### config.mk
export PLATFORM = ihp-sg13g2
export DESIGN_NAME = pic_inta_initiator
export DESIGN_NICKNAME = d
export VERILOG_FILES = /design/src/rtl/pic8259a_pkg.sv /design/src/rtl/inta_phase_timer.sv /design/src/rtl/pic_inta_initiator.sv
export SDC_FILE = /design/constraint.sdc
export NUM_CORES = 1
export LEC_CHECK = 0
export ABC_CLOCK_PERIOD_IN_PS = 2800
export CAP_MARGIN = 15
export CORE_MARGIN = 20
export CORE_UTILIZATION = 59
export CTS_CLUSTER_DIAMETER = 50
export CTS_CLUSTER_SIZE = 8
export DETAILED_ROUTE_END_ITERATION = 10
export DONT_BUFFER_PORTS = 1
export GPL_TIMING_DRIVEN = 0
export PLACE_DENSITY = 0.79
export SYNTH_ARGS = -nofsm -noshare
export SYNTH_HDL_FRONTEND = slang
export SYNTH_SLANG_ARGS = --single-unit
### constraint.sdc
create_clock -name clock -period 2.8 [get_ports clock]
set_input_delay 0.42 -clock clock [delete_from_list [all_inputs] [get_ports clock]]
set_output_delay 0.42 -clock clock [all_outputs]
set_load 0.02 [all_outputs]
### src/rtl/pic8259a_pkg.sv
// rtl/pic8259a_pkg.sv - shared types and constants for the 8259A acknowledge initiator
package pic8259a_pkg;

  typedef enum logic [1:0] {
    IDLE,
    PULSE_LOW,
    PULSE_HIGH,
    DONE
  } inta_state_e;

  localparam logic [7:0] CALL_OPCODE = 8'hCD;
  localparam logic [1:0] PULSES_8086 = 2'd2;
  localparam logic [1:0] PULSES_8080 = 2'd3;

  function automatic logic [1:0] final_pulse_index(input logic is_8086);
    return is_8086 ? (PULSES_8086 - 2'd1) : (PULSES_8080 - 2'd1);
  endfunction

endpackage

### src/rtl/inta_phase_timer.sv
// rtl/inta_phase_timer.sv - loadable down-counter timing one INTA_N phase
module inta_phase_timer #(
  parameter int WIDTH = 2
) (
  input  logic             clock,
  input  logic             reset,
  input  logic             start,
  input  logic [WIDTH-1:0] load_value,
  output logic             expire
);

  logic [WIDTH-1:0] count;

  always_ff @(posedge clock or posedge reset) begin
    if (reset) begin
      count <= '0;
    end else if (start) begin
      count <= load_value;
    end else if (count != '0) begin
      count <= count - WIDTH'(1);
    end
  end

  // Flags the final cycle of a phase so the FSM can switch on the closing edge.
  assign expire = (count == WIDTH'(1));

endmodule

### src/rtl/pic_inta_initiator.sv
// rtl/pic_inta_initiator.sv - INTA_N pulse-train generator with vector/CALL capture
module pic_inta_initiator
  import pic8259a_pkg::*;
#(
  parameter int INTA_LOW_CYCLES  = 2,
  parameter int INTA_HIGH_CYCLES = 2
) (
  input  logic        clock,
  input  logic        reset,
  input  logic        interrupt_enable,
  input  logic        mode_8086,
  input  logic        interrupt_request,
  input  logic [7:0]  data_bus_in,
  output logic        interrupt_acknowledge_n,
  output logic        busy,
  output logic        vector_valid,
  output logic [7:0]  vector,
  output logic [15:0] call_address,
  output logic        opcode_error,
  input  logic        vector_taken
);

  localparam int PHASE_MAX = (INTA_LOW_CYCLES > INTA_HIGH_CYCLES) ? INTA_LOW_CYCLES : INTA_HIGH_CYCLES;
  localparam int PHASE_W   = $clog2(PHASE_MAX + 1);
  localparam logic [PHASE_W-1:0] LOW_LOAD  = PHASE_W'(INTA_LOW_CYCLES);
  localparam logic [PHASE_W-1:0] HIGH_LOAD = PHASE_W'(INTA_HIGH_CYCLES);

  inta_state_e        state;
  logic               start_pending;
  logic               mode_latched;
  logic [1:0]         pulse_index;
  logic               last_pulse;
  logic               timer_start;
  logic [PHASE_W-1:0] timer_load;
  logic               phase_expire;

  assign last_pulse = (pulse_index == final_pulse_index(mode_latched));

  always_comb begin
    timer_start = 1'b0;
    timer_load  = LOW_LOAD;
    case (state)
      IDLE:       timer_start = start_pending;
      PULSE_LOW:  begin
        timer_start = phase_expire && !last_pulse;
        timer_load  = HIGH_LOAD;
      end
      PULSE_HIGH: timer_start = phase_expire;
      default:    timer_start = 1'b0;
    endcase
  end

  inta_phase_timer #(.WIDTH(PHASE_W)) u_phase_timer (
    .clock      (clock),
    .reset      (reset),
    .start      (timer_start),
    .load_value (timer_load),
    .expire     (phase_expire)
  );

  // The acceptance edge only arms the sequence; INTA_N first falls one edge later.
  always_ff @(posedge clock or posedge reset) begin
    if (reset) begin
      state                   <= IDLE;
      start_pending           <= 1'b0;
      mode_latched            <= 1'b0;
      pulse_index             <= 2'd0;
      interrupt_acknowledge_n <= 1'b1;
      busy                    <= 1'b0;
      vector_valid            <= 1'b0;
      vector                  <= 8'h00;
      call_address            <= 16'h0000;
      opcode_error            <= 1'b0;
    end else begin
      case (state)
        IDLE: begin
          if (start_pending) begin
            start_pending           <= 1'b0;
            state                   <= PULSE_LOW;
            interrupt_acknowledge_n <= 1'b0;
            busy                    <= 1'b1;
          end else if (interrupt_request && interrupt_enable) begin
            start_pending <= 1'b1;
            mode_latched  <= mode_8086;
            pulse_index   <= 2'd0;
            vector        <= 8'h00;
            call_address  <= 16'h0000;
            opcode_error  <= 1'b0;
          end
        end
        PULSE_LOW: begin
          if (phase_expire) begin
            interrupt_acknowledge_n <= 1'b1;
            if (mode_latched) begin
              if (pulse_index == 2'd1) vector <= data_bus_in;
            end else begin
              case (pulse_index)
                2'd0:    opcode_error       <= (data_bus_in != CALL_OPCODE);
                2'd1:    call_address[7:0]  <= data_bus_in;
                2'd2:    call_address[15:8] <= data_bus_in;
                default: opcode_error       <= opcode_error;
              endcase
            end
            if (last_pulse) begin
              state        <= DONE;
              vector_valid <= 1'b1;
            end else begin
              state       <= PULSE_HIGH;
              pulse_index <= pulse_index + 2'd1;
            end
          end
        end
        PULSE_HIGH: begin
          if (phase_expire) begin
            state                   <= PULSE_LOW;
            interrupt_acknowledge_n <= 1'b0;
          end
        end
        DONE: begin
          if (vector_taken) begin
            state        <= IDLE;
            vector_valid <= 1'b0;
            busy         <= 1'b0;
          end
        end
        default: state <= IDLE;
      endcase
    end
  end

endmodule

### ihp-sg13g2_excerpts/config.mk
# Some lines of ihp-sg13g2/config.mk
# The design's config.mk overrides what is set with ?=.
export DONT_USE_CELLS += \
sg13g2_lgcp_1 \
sg13g2_sighold \
sg13g2_slgcp_1 \
sg13g2_dfrbp_2
export MIN_ROUTING_LAYER    ?= Metal2
export MAX_ROUTING_LAYER    ?= Metal5
### ihp-sg13g2_excerpts/tech.lef
# Some lines of ihp-sg13g2/lef/sg13g2_tech.lef
LAYER Metal1
  TYPE ROUTING ;
  DIRECTION HORIZONTAL ;
  PITCH 0.42 ;
  WIDTH 0.16 ;
END Metal1
LAYER Metal2
  TYPE ROUTING ;
  DIRECTION VERTICAL ;
  PITCH 0.48 ;
  WIDTH 0.20 ;
END Metal2
LAYER Metal3
  TYPE ROUTING ;
  DIRECTION HORIZONTAL ;
  PITCH 0.42 ;
  WIDTH 0.20 ;
END Metal3
LAYER Metal4
  TYPE ROUTING ;
  DIRECTION VERTICAL ;
  PITCH 0.48 ;
  WIDTH 0.20 ;
END Metal4
LAYER Metal5
  TYPE ROUTING ;
  DIRECTION HORIZONTAL ;
  PITCH 0.42 ;
  WIDTH 0.20 ;
END Metal5
# Some lines of ihp-sg13g2/lef/sg13g2_stdcell.lef
SITE CoreSite
  CLASS CORE ;
  SIZE 0.48 BY 3.78 ;
END CoreSite
### ihp-sg13g2_excerpts/setRC.tcl
# Some lines of ihp-sg13g2/setRC.tcl
# kohm/um and pF/um, for estimates until the routed wires are extracted.
set_layer_rc -layer Metal2 -resistance 2.53519E-03 -capacitance 1.69121E-04
set_layer_rc -layer Metal3 -resistance 1.54329E-03 -capacitance 1.82832E-04
set_layer_rc -layer Metal4 -resistance 6.31424E-04 -capacitance 1.66454E-04
set_layer_rc -layer Metal5 -resistance 6.84051E-04 -capacitance 8.57431E-05
set_wire_rc -signal -resistance 2.07259E-03 -capacitance 1.73072E-04
set_wire_rc -clock -resistance 2.48603E-03 -capacitance 1.44812E-04
### ihp-sg13g2_excerpts/cells.lib
/* An excerpt, not the whole library; the values are those that the flow read. Cells: for some kinds
   of gate, the type with the most total area after synthesis of the first run. Some cells of the
   worst setup path after layout of the first run are included. Some of that path's arcs have their
   delay table, with only the index points near the path's slews and loads. Of an arc's conditions,
   only those that set its delay on the path are kept. Everything else is left out. */
/* ihp-sg13g2/lib/sg13g2_stdcell_typ_1p20V_25C.lib */
library (sg13g2_stdcell_typ_1p20V_25C) {
  delay_model : table_lookup;
  capacitive_load_unit (1,pf);
  leakage_power_unit : "1pW";
  time_unit : "1ns";
  voltage_unit : "1V";
  nom_temperature : 25;
  nom_voltage : 1.2;
  operating_conditions (sg13g2_stdcell_typ_1p20V_25C) {
    process : 1;
    temperature : 25;
    voltage : 1.2;
  }
  lu_table_template (TIMING_DELAY_7x7ds1) {
    variable_1 : input_net_transition;
    variable_2 : total_output_net_capacitance;
  }
  cell (sg13g2_a21oi_1) {
    area : 9.072;
    cell_leakage_power : 114.477;
    pin (Y) {
      direction : "output";
      function : "!((A1*A2)+B1)";
    }
    pin (A1) {
      direction : "input";
      capacitance : 0.00301392;
    }
    pin (A2) {
      direction : "input";
      capacitance : 0.00304949;
    }
    pin (B1) {
      direction : "input";
      capacitance : 0.00287829;
    }
  }
  cell (sg13g2_a221oi_1) {
    area : 14.5152;
    pin (Y) {
      direction : "output";
      function : "!((A1*A2)+(B1*B2)+C1)";
      timing () {
        related_pin : "A2";
        timing_sense : negative_unate;
        timing_type : combinational;
        when : "(A1 * B1 * !B2 * !C1)";
        cell_rise (TIMING_DELAY_7x7ds1) {
          index_1 ("0.0186, 0.0966, 0.174");
          index_2 ("0.001, 0.0234, 0.039");
          values ( \
            "0.118621, 0.318279, 0.455509", \
            "0.148888, 0.349803, 0.48724", \
            "0.16945, 0.373222, 0.510878" \
          );
        }
      }
    }
    pin (A1) {
      direction : "input";
      capacitance : 0.00296655;
    }
    pin (A2) {
      direction : "input";
      capacitance : 0.00300247;
    }
    pin (B1) {
      direction : "input";
      capacitance : 0.00292453;
    }
    pin (B2) {
      direction : "input";
      capacitance : 0.00302059;
    }
    pin (C1) {
      direction : "input";
      capacitance : 0.0028559;
    }
  }
  cell (sg13g2_and2_1) {
    area : 9.072;
    cell_leakage_power : 137.61;
    pin (X) {
      direction : "output";
      function : "(A*B)";
    }
    pin (A) {
      direction : "input";
      capacitance : 0.00254256;
    }
    pin (B) {
      direction : "input";
      capacitance : 0.00253612;
    }
  }
  cell (sg13g2_buf_1) {
    area : 7.2576;
    pin (X) {
      direction : "output";
      function : "A";
      timing () {
        related_pin : "A";
        timing_sense : positive_unate;
        timing_type : combinational;
        cell_rise (TIMING_DELAY_7x7ds1) {
          index_1 ("0.0186, 0.0966");
          index_2 ("0.001, 0.0234, 0.039, 0.0648, 0.108");
          values ( \
            "0.0497009, 0.115315, 0.158891, 0.230819, 0.350969", \
            "0.0829743, 0.149228, 0.192875, 0.26469, 0.385024" \
          );
        }
      }
    }
    pin (A) {
      direction : "input";
      capacitance : 0.00226339;
    }
  }
  cell (sg13g2_buf_4) {
    area : 14.5152;
    pin (X) {
      direction : "output";
      function : "A";
      timing () {
        related_pin : "A";
        timing_sense : positive_unate;
        timing_type : combinational;
        cell_rise (TIMING_DELAY_7x7ds1) {
          index_1 ("0.0966, 0.174");
          index_2 ("0.001, 0.0936");
          values ( \
            "0.112562, 0.189354", \
            "0.142069, 0.221334" \
          );
        }
      }
    }
    pin (A) {
      direction : "input";
      capacitance : 0.00370215;
    }
  }
  cell (sg13g2_dfrbpq_1) {
    area : 48.9888;
    cell_leakage_power : 510.516;
    pin (Q) {
      direction : "output";
      function : "IQ";
      timing () {
        related_pin : "CLK";
        timing_sense : non_unate;
        timing_type : rising_edge;
        cell_rise (TIMING_DELAY_7x7ds1) {
          index_1 ("0.0186, 0.0966");
          index_2 ("0.001, 0.0234");
          values ( \
            "0.156312, 0.221556", \
            "0.193883, 0.259702" \
          );
        }
      }
    }
    pin (CLK) {
      direction : "input";
      capacitance : 0.00276968;
    }
    pin (D) {
      direction : "input";
      capacitance : 0.00141962;
    }
    pin (RESET_B) {
      direction : "input";
      capacitance : 0.00508666;
    }
    ff (IQ,IQN) {
      clear : "RESET_B'";
      clocked_on : "CLK";
      next_state : "D";
    }
  }
  cell (sg13g2_mux2_1) {
    area : 18.144;
    cell_leakage_power : 246.339;
    pin (X) {
      direction : "output";
      function : "(!S*A0)+(S*A1)";
      timing () {
        related_pin : "S";
        timing_sense : negative_unate;
        timing_type : combinational;
        when : "(A0 * !A1)";
        cell_rise (TIMING_DELAY_7x7ds1) {
          index_1 ("0.174, 0.3294, 0.6408");
          index_2 ("0.001, 0.0234");
          values ( \
            "0.169573, 0.238893", \
            "0.198968, 0.268352", \
            "0.239616, 0.309238" \
          );
        }
      }
    }
    pin (A0) {
      direction : "input";
      capacitance : 0.00278055;
    }
    pin (A1) {
      direction : "input";
      capacitance : 0.00288461;
    }
    pin (S) {
      direction : "input";
      capacitance : 0.00505031;
    }
  }
  cell (sg13g2_nand2_2) {
    area : 10.8864;
    pin (Y) {
      direction : "output";
      function : "!(A*B)";
      timing () {
        related_pin : "A";
        timing_sense : negative_unate;
        timing_type : combinational;
        cell_fall (TIMING_DELAY_7x7ds1) {
          index_1 ("0.0966, 0.174, 0.3294");
          index_2 ("0.0468, 0.078, 0.1296");
          values ( \
            "0.169885, 0.237191, 0.347275", \
            "0.205843, 0.277278, 0.388975", \
            "0.262417, 0.345925, 0.467489" \
          );
        }
      }
    }
    pin (A) {
      direction : "input";
      capacitance : 0.00559162;
    }
    pin (B) {
      direction : "input";
      capacitance : 0.00571313;
    }
  }
  cell (sg13g2_nand3b_1) {
    area : 12.7008;
    pin (Y) {
      direction : "output";
      function : "!(!A_N*B*C)";
      timing () {
        related_pin : "B";
        timing_sense : negative_unate;
        timing_type : combinational;
        cell_fall (TIMING_DELAY_7x7ds1) {
          index_1 ("0.0966, 0.174");
          index_2 ("0.001, 0.0234");
          values ( \
            "0.0810279, 0.225939", \
            "0.0980159, 0.25704" \
          );
        }
      }
    }
    pin (A_N) {
      direction : "input";
      capacitance : 0.00222256;
    }
    pin (B) {
      direction : "input";
      capacitance : 0.00297309;
    }
    pin (C) {
      direction : "input";
      capacitance : 0.00298984;
    }
  }
  cell (sg13g2_o21ai_1) {
    area : 9.072;
    cell_leakage_power : 126.64;
    pin (Y) {
      direction : "output";
      function : "!((A1+A2)*B1)";
    }
    pin (A1) {
      direction : "input";
      capacitance : 0.00337155;
    }
    pin (A2) {
      direction : "input";
      capacitance : 0.0033406;
    }
    pin (B1) {
      direction : "input";
      capacitance : 0.00320963;
    }
  }
}
## Cells and area after synthesis of the first run, for the excerpt's cell types

Cells by type:

| cell | number | area of all instances (µm²) |
|---|---|---|
| dfrbpq_1 | 36 | 1,763.6 |
| mux2_1 | 27 | 489.9 |
| o21ai_1 | 11 | 99.8 |
| a21oi_1 | 9 | 81.6 |
| and2_1 | 8 | 72.6 |
| buf_4 | 3 | 43.5 |
| a221oi_1 | 1 | 14.5 |
| buf_1 | 2 | 14.5 |
| nand3b_1 | 1 | 12.7 |
| nand2_2 | 1 | 10.9 |
| other types (14) | 48 | 419.1 |
| total | 147 | 3,022.8 |

## Cell delays on the worst setup path of the routed design of the first run

With extracted wires. A load is pins plus wire; the timer also models wire resistance, so a delay can differ from the table's value at that load.

- Kind: register to register
- Clock arrival at the launching flip-flop: 0.2131 ns

Arcs:

| cell | pins | edge in and out | input wire delay (ns) | slew at the input (ns) | fanout | load capacitance (pF) | cell delay (ns) |
|---|---|---|---|---|---|---|---|
| dfrbpq_1 | CLK to Q | rise to rise | 0.0000 | 0.0388 | 1 | 0.0090 | 0.1894 |
| buf_8 | A to X | rise to rise | 0.0000 | 0.0462 | 3 | 0.0164 | 0.0753 |
| buf_1 | A to X | rise to rise | 0.0003 | 0.0228 | 8 | 0.0312 | 0.1388 |
| nand3b_1 | B to Y | rise to fall | 0.0001 | 0.1328 | 4 | 0.0144 | 0.1793 |
| a221oi_1 | A2 to Y | fall to rise | 0.0001 | 0.1484 | 1 | 0.0057 | 0.2055 |
| buf_4 | A to X | rise to rise | 0.0001 | 0.1434 | 3 | 0.0133 | 0.1408 |
| buf_1 | A to X | rise to rise | 0.0001 | 0.0359 | 8 | 0.0413 | 0.1726 |
| nand2_2 | A to Y | rise to fall | 0.0003 | 0.1731 | 8 | 0.0629 | 0.2407 |
| mux2_1 | S to X | fall to rise | 0.0025 | 0.2089 | 1 | 0.0066 | 0.1935 |

- Arrival time: 1.7525 ns
- Data required time: 2.8938 ns
- Slack: 1.1412 ns

==> run_results.csv, run 1 <==
group,metric,value,unit
outcome,status,"finished clean",
critical_path,cp_top_family,"buffers and inverters",
power_and_ir_drop,clockPowerShare,25.3,%
critical_path,critical_path.slowest_cell,"nand2_2",
cts,cts_setup_buffers,0,
cts,htreeDepth,3,
layout,area_growth,7.203,%
cts,numCtsBuffers,9,
cts,numClockSinks,36,
layout,stdcell_count,169,
die,core,0.004834,mm^2
sta,finalHoldViolCount,0,
sta,slew_violations,0,
sta,min_period,1659,ps
critical_path,cp-end-kind,"flop",
die,num_rows,18,
power_and_ir_drop,power.leakage,119.5,nW
critical_path,cp-start-kind,"flop",
detailed_routing,antenna_left,0,
layout,layout-drive-gt1-share,8.284,%
sta,grt_setup_unrepaired,"false",
die,die_height,111.6,um
critical_path,path_class,"reg2reg",
sta,fmax,602.9,MHz
detailed_routing,first_pass_iters,4,
cts,clockRootBuffer,"buf_4",
power_and_ir_drop,p_sw,0.1279,mW
power_and_ir_drop,p_int,0.8143,mW
placed_design,post_dp_cell_area,0.003088,mm^2
synth,ys_types,24,
detailed_routing,wl,5495,um
detailed_routing,dr.first_iter.drc_count,56,
die,die_x,111.6,um
synth,syn-num-nets,161,
grt,grt_antenna_before_repair,0,
detailed_routing,drc,0,
placed_design,gp_congestion,0.5320,
detailed_routing,via_per_inst,6.574,
grt,grt_pass1_wl,8575,um
sta,setup_tns,0,ps
layout,final_nets,181,
power_and_ir_drop,p_comb_share,1.7,%
layout,antennaDiodeCount,0,
power_and_ir_drop,switching_share,13.57,%
die,initial_utilization,62.54,%
critical_path,max_stage_delay,240,ps
cts,cts.clk_slew.worst_paths,40,ps
critical_path,path_cells,"buf_8, buf_1, nand3b_1, a221oi_1, buf_4, buf_1, nand2_2, mux2_1",
min_path,worstHoldPathType,"reg2reg",
critical_path,cpMostUsedCell,"buf_1",
cts,clk_latency,220,ps
die,taps,0,
power_and_ir_drop,seq_power_share,73.1,%
die,ios,42,
placed_design,dp_slack,1171,ps
sta,drv_fanout,0,
placed_design,dp_cells,156,
power_and_ir_drop,power_density,290.8,mW/mm^2
cts,ctsHoldBuffers,0,
grt,grt_max_degree,9,
flow_run,maxCapViolCount,0,
synth,ys_seq_area_share,58.34,%
cts,clk_path_buf_depth,2,
synth,ys_ff_latch,36,
sta,worst_pin_slew,231.2,ps
layout,utilization,67.04,%
placed_design,port_buffers,0,
sta,period_share,59.24,%
synth,synth_area,0.003023,mm^2
cts,cts_tree,"done",
sta,worst_slack,1141,ps
detailed_routing,vias,1111,
critical_path,cp_max_fo,8,
grt,grt_use_total,6.506,%
critical_path,cp_num_buf_inv,4,
cts,cts_resized,0,
synth,yosys_warnings,1,
synth,syn_inst,147,
critical_path,worstPathArrival,1750,ps
power_and_ir_drop,finalPower,0.9423,mW
sta,relSlewSlack,90.78,%
die,dieArea,0.01245,mm^2
grt,overflow,0,
grt,grt_pass1_vias,1211,
sta,fin_skew,5.305,ps
sta,timing.hold.ws,326.1,ps
detailed_routing,wl_per_cell,32.51,um
synth,synth.avg_cell_area,20.56,um^2
critical_path,cp.required,2890,ps
power_and_ir_drop,ir_drop,0.003468,V
placed_design,place_hpwl,4302,um
layout,final_area,0.003241,mm^2
sta,setup_violations,0,
[tightest hold or removal path: cells and delay by family (launching register included)]
kind / cells / cell delay [ps]
flops: 1 / 210
compound gates: 1 / 30
simple gates: 1 / 50
[sequential cells by signal, indices dropped and copies added, names as in the netlist]
| signal | count |
|---|---|
| vector | 8 |
| mode_latched | 1 |
| call_address | 16 |
| state | 2 |
| busy | 1 |
| u_phase_timer.count | 2 |
| pulse_index | 2 |
| interrupt_acknowledge_n | 1 |
| opcode_error | 1 |
| start_pending | 1 |
| vector_valid | 1 |
[routing by layer]
layer	vias to the layer above	wire [um]	GRT usage [%]
Metal1	582	-	-
Metal2	513	2697	15.29
Metal3	16	2683	11.11
Metal4	0	115	0.1564
Metal5	-	0	0
[cell usage after synthesis (all sizes together)]
master / instances / share of area, %
nand2: 10 / 2.5
nor2b: 6 / 1.8
or2: 1 / 0.30
nor3: 4 / 1.2
nand2b: 6 / 1.8
and4: 1 / 0.48
a21oi: 9 / 2.7
nor4: 1 / 0.36
nor2: 2 / 0.48
nand3b: 1 / 0.42
dfrbpq: 36 / 58
o21ai: 11 / 3.3
mux2: 27 / 16
nand4: 3 / 1.1
a22oi: 1 / 0.36
buf: 6 / 2.7
a21o: 2 / 0.84
and2: 8 / 2.4
inv: 9 / 1.6
nand3: 2 / 0.60
a221oi: 1 / 0.48
[cell families after synthesis]
logic type | synth area share [%]
muxes | 16.21
DFF | 58.34
AOI/OAI and AO/OA | 7.682
buffers and inverters | 4.322
and+or+nand+nor | 13.45
[power by group through the flow]
stage / combinational, mW / sequential, mW / clock [mW]
final: 0.0156 / 0.689 / 0.238
after global placement: 0.0131 / 0.697 / 0
after CTS: 0.0158 / 0.688 / 0.243
after global routing: 0.0174 / 0.688 / 0.263
after floorplan: 0.0110 / 0.697 / 0
after detailed placement: 0.0158 / 0.697 / 0
[cells in the final DEF, fill, tap and decap left out, drive strengths merged, types with 2 or more instances in the layout]
master / synthesis / routed
nand4: 3 / 3
a21oi: 9 / 9
nand2: 10 / 10
dfrbpq: 36 / 36
nand3: 2 / 2
o21ai: 11 / 11
mux2: 27 / 27
nor2: 2 / 2
inv: 9 / 13
and2: 8 / 8
nor3: 4 / 4
a21o: 2 / 2
buf: 6 / 24
nand2b: 6 / 6
nor2b: 6 / 6
[area by class of cell]
| cell class | count | area [um^2] |
|---|---|---|
| clock buffers | 9 | 130.6 |
| inverters | 9 | 48.99 |
| flip-flops and latches | 36 | 1764 |
| plain buffers | 6 | 81.65 |
| clock inverters | 4 | 21.77 |
| repair buffers | 9 | 65.32 |
| fillers | 219 | 1593 |
| multi-input cells | 96 | 1129 |
[worst paths after layout]
check / slack [ps] / to / depth (start not counted) / startpoint
worst min-delay path: 330 / u_phase_timer.count[0]$_DFFE_PP0P_ / 2 / u_phase_timer.count[1]$_DFFE_PP0P_
worst min register to register: 330 / u_phase_timer.count[0]$_DFFE_PP0P_ / 2 / u_phase_timer.count[1]$_DFFE_PP0P_
worst max-delay path: 1140 / call_address[4]$_DFFE_PP0P_ / 8 / state[0]$_DFFE_PP0P_
worst max register to register: 1140 / call_address[4]$_DFFE_PP0P_ / 8 / state[0]$_DFFE_PP0P_
max in group asynchronous: 1910 / call_address[3]$_DFFE_PP0P_ / 3 / reset
min in group asynchronous: 580 / u_phase_timer.count[1]$_DFFE_PP0P_ / 2 / reset
(Power assumes the default switching activity.)
==> run 2: changes to the inputs <==
--- a/config.mk
+++ b/config.mk
@@ -5,16 +5,16 @@
 export SDC_FILE = /design/constraint.sdc
 export NUM_CORES = 1
 export LEC_CHECK = 0
-export ABC_CLOCK_PERIOD_IN_PS = 2800
+export ABC_CLOCK_PERIOD_IN_PS = 1400
 export CAP_MARGIN = 15
 export CORE_MARGIN = 20
-export CORE_UTILIZATION = 59
+export CORE_UTILIZATION = 55
 export CTS_CLUSTER_DIAMETER = 50
 export CTS_CLUSTER_SIZE = 8
 export DETAILED_ROUTE_END_ITERATION = 10
 export DONT_BUFFER_PORTS = 1
 export GPL_TIMING_DRIVEN = 0
-export PLACE_DENSITY = 0.79
+export PLACE_DENSITY = 0.77
 export SYNTH_ARGS = -nofsm -noshare
 export SYNTH_HDL_FRONTEND = slang
 export SYNTH_SLANG_ARGS = --single-unit
==> constraint.sdc (replaced) <==
create_clock -name clock -period 1.4 [get_ports clock]
set_input_delay 0.21 -clock clock [delete_from_list [all_inputs] [get_ports clock]]
set_output_delay 0.21 -clock clock [all_outputs]
set_load 0.02 [all_outputs]
==> run 2 against run 1 <==
Effect of this change:
- count of clock-buffer cells in the layout unchanged
- wire length increased by 2.7%
- global-route usage decreased by 0.23 points
- sequential power grew 100%
- core utilization down 0.95 points
- final area up 2.6%
- worst hold slack got worse by 210 ps
- via count grew 5.0%
- total power up 100%
- non-clock buffer count increased by 4
==> run_results.csv, run 2 (synthesis results as in run 1) <==
group,metric,value,unit
detailed_routing,vias,1167,
sta,relSlewSlack,91.01,%
detailed_routing,metal3WireLength,2623,um
die,die_height,114.1,um
cts,ctsHoldBuffers,0,
power_and_ir_drop,power.leakage,129.0,nW
detailed_routing,first_pass_iters,4,
placed_design,place_hpwl,4312,um
sta,finalHoldViolCount,0,
critical_path,cp_num_buf_inv,5,
grt,grt_pass1_vias,1207,
die,ios,42,
die,die_x,114.1,um
power_and_ir_drop,switching_share,14.00,%
critical_path,r2r_slack,80,ps
cts,cts_tree,"done",
cts,htreeDepth,3,
sta,slew_violations,0,
power_and_ir_drop,finalPower,1.894,mW
sta,period_share,94.35,%
power_and_ir_drop,power_density,569.9,mW/mm^2
detailed_routing,metal4_length,192,um
layout,largestRegisters,"call_address x16, vector x8",
min_path,worstHoldEndpoint,"mode_latched$_DFFE_PP0P_",
power_and_ir_drop,clockPowerShare,25.6,%
layout,layout-drive-gt1-share,10.98,%
layout,area_growth,9.964,%
cts,cts.clk_slew.worst_paths,40,ps
cts,numCtsBuffers,9,
cts,clk_latency,220,ps
critical_path,cp.required,1500,ps
layout,final_nets,185,
sta,fin_skew,5.078,ps
detailed_routing,dr.first_iter.drc_count,52,
power_and_ir_drop,ir_drop,0.003102,V
sta,setup_violations,0,
sta,worst_pin_slew,225.3,ps
cts,clockRootBuffer,"buf_4",
sta,drv_fanout,0,
outcome,status,"finished clean",
power_and_ir_drop,p_comb_share,1.7,%
grt,overflow,0,
flow_run,maxCapViolCount,0,
die,taps,0,
detailed_routing,wl_per_cell,32.61,um
cts,numClockSinks,36,
critical_path,path_cells,"buf_8, buf_4, nand3b_1, a221oi_1, buf_4, buf_8, o21ai_1, buf_8, mux2_1",
critical_path,cp-start-kind,"flop",
detailed_routing,drc,0,
layout,final_area,0.003324,mm^2
power_and_ir_drop,p_sw,0.2653,mW
critical_path,r2r-end,"call_address[15]$_DFFE_PP0P_",
placed_design,port_buffers,0,
die,initial_utilization,60.10,%
die,num_rows,18,
critical_path,cp_max_fo,8,
min_path,min_from,"mode_8086",
layout,utilization,66.09,%
critical_path,r2r_cells,9,
die,dieArea,0.01303,mm^2
critical_path,path_class,"reg2reg",
cts,clk_path_buf_depth,2,
grt,grt_max_degree,9,
power_and_ir_drop,p_int,1.629,mW
min_path,hold_depth,1,
layout,mostFrequentLayoutCell,"dfrbpq_1",
sta,fmax,757.1,MHz
die,core,0.005030,mm^2
detailed_routing,antenna_left,0,
placed_design,gp_congestion,0.5033,
critical_path,cp-end-kind,"flop",
critical_path,critical_path.slowest_cell,"dfrbpq_1",
min_path,worstHoldPathType,"in2reg",
layout,mostFrequentLayoutCells,"dfrbpq_1, mux2_1, buf_1, inv_1, buf_4",
placed_design,post_dp_cell_area,0.003095,mm^2
critical_path,regToRegStartpoint,"state[0]$_DFFE_PP0P_",
critical_path,cp_top_family,"buffers and inverters",
grt,grt_pass1_wl,8416,um
power_and_ir_drop,seq_power_share,72.7,%
layout,top_register,"call_address",
detailed_routing,wl_metal2,2826,um
grt,grt_use_total,6.274,%
detailed_routing,wl,5642,um
layout,largest_reg_flops,16,
critical_path,worstPathArrival,1420,ps
critical_path,cpMostUsedCell,"buf_8",
sta,min_period,1321,ps
critical_path,max_stage_delay,190,ps
detailed_routing,via_per_inst,6.746,
layout,antennaDiodeCount,0,
grt,grt_antenna_before_repair,0,
run 2: changes by cell type in the layout (fill, tap and decap cells not counted):
cell     before  now
buf_1        11   12
buf_8         1    4
inv_1        13   12
inv_2         0    1
nand2_1       9    8
nand2_2       1    2
run 2: final cells by class:
class                           count  area, um^2
Timing Repair Buffer               13       134.3
Fill cell                         226        1706
Multi-Input combinational cell     96        1132
Inverter                            9       50.80
Clock inverter                      4       21.77
Sequential cell                    36        1764
Clock buffer                        9       130.6
Buffer                              6       90.72
run 2: metal layers:
layer | part of all wire [%] | vias up | GRT usage [%]
Metal5 | 0 | - | 0
Metal4 | 3.4 | 0 | 0
Metal3 | 46 | 30 | 9.938
Metal2 | 50 | 546 | 15.88
Metal1 | - | 591 | -
run 2: how the worst max path moves through the flow:
stage | from | end | slack (ps) | cells past startpoint
global placement | state[0]$_DFFE_PP0P_ | call_address[2]$_DFFE_PP0P_ | 140 | 6
finish | state[0]$_DFFE_PP0P_ | call_address[15]$_DFFE_PP0P_ | 80 | 9
global route | state[0]$_DFFE_PP0P_ | call_address[12]$_DFFE_PP0P_ | -4 | 9
detailed placement | state[0]$_DFFE_PP0P_ | call_address[1]$_DFFE_PP0P_ | -230 | 8
CTS | state[0]$_DFFE_PP0P_ | call_address[10]$_DFFE_PP0P_ | 2 | 9
floorplan | state[0]$_DFFE_PP0P_ | call_address[0]$_DFFE_PP0P_ | 290 | 6
run 2: power by group through the flow:
stage	Clock [mW]	Sequential (mW)	Combinational, mW
floorplan	0	1.39	0.0220
global placement	0	1.39	0.0264
detailed placement	0	1.39	0.0322
CTS	0.491	1.38	0.0325
global route	0.533	1.38	0.0358
finish	0.485	1.38	0.0318
run 2: repair_timing:
item                                    CTS  global route
gates resized for setup                   3             5
pin swaps                                 2             1
setup buffers                             2             1
endpoints found under the setup margin   27            24
run 2: worst register-to-register path: cells and delay by family, from the launching register on:
family	cells	stage delay, ps
AO/OA/AOI/OAI	2	260
buffers and inverters	5	510
multiplexers	1	130
flip-flops	1	190
AND/OR/NAND/NOR	1	110
run 2: metrics by stage:
stage	setup slack, ps	hold slack, ps	instances	setup TNS [ps]
2_1_floorplan	286.5	278.9	147	0
5_1_grt	-4.187	104.3	173	-8.265
3_3_place_gp	143.3	302.7	147	0
6_report	79.11	116.6	173	0
4_1_cts	1.901	113.8	172	0
3_5_place_dp	-232.2	321.5	157	-4279
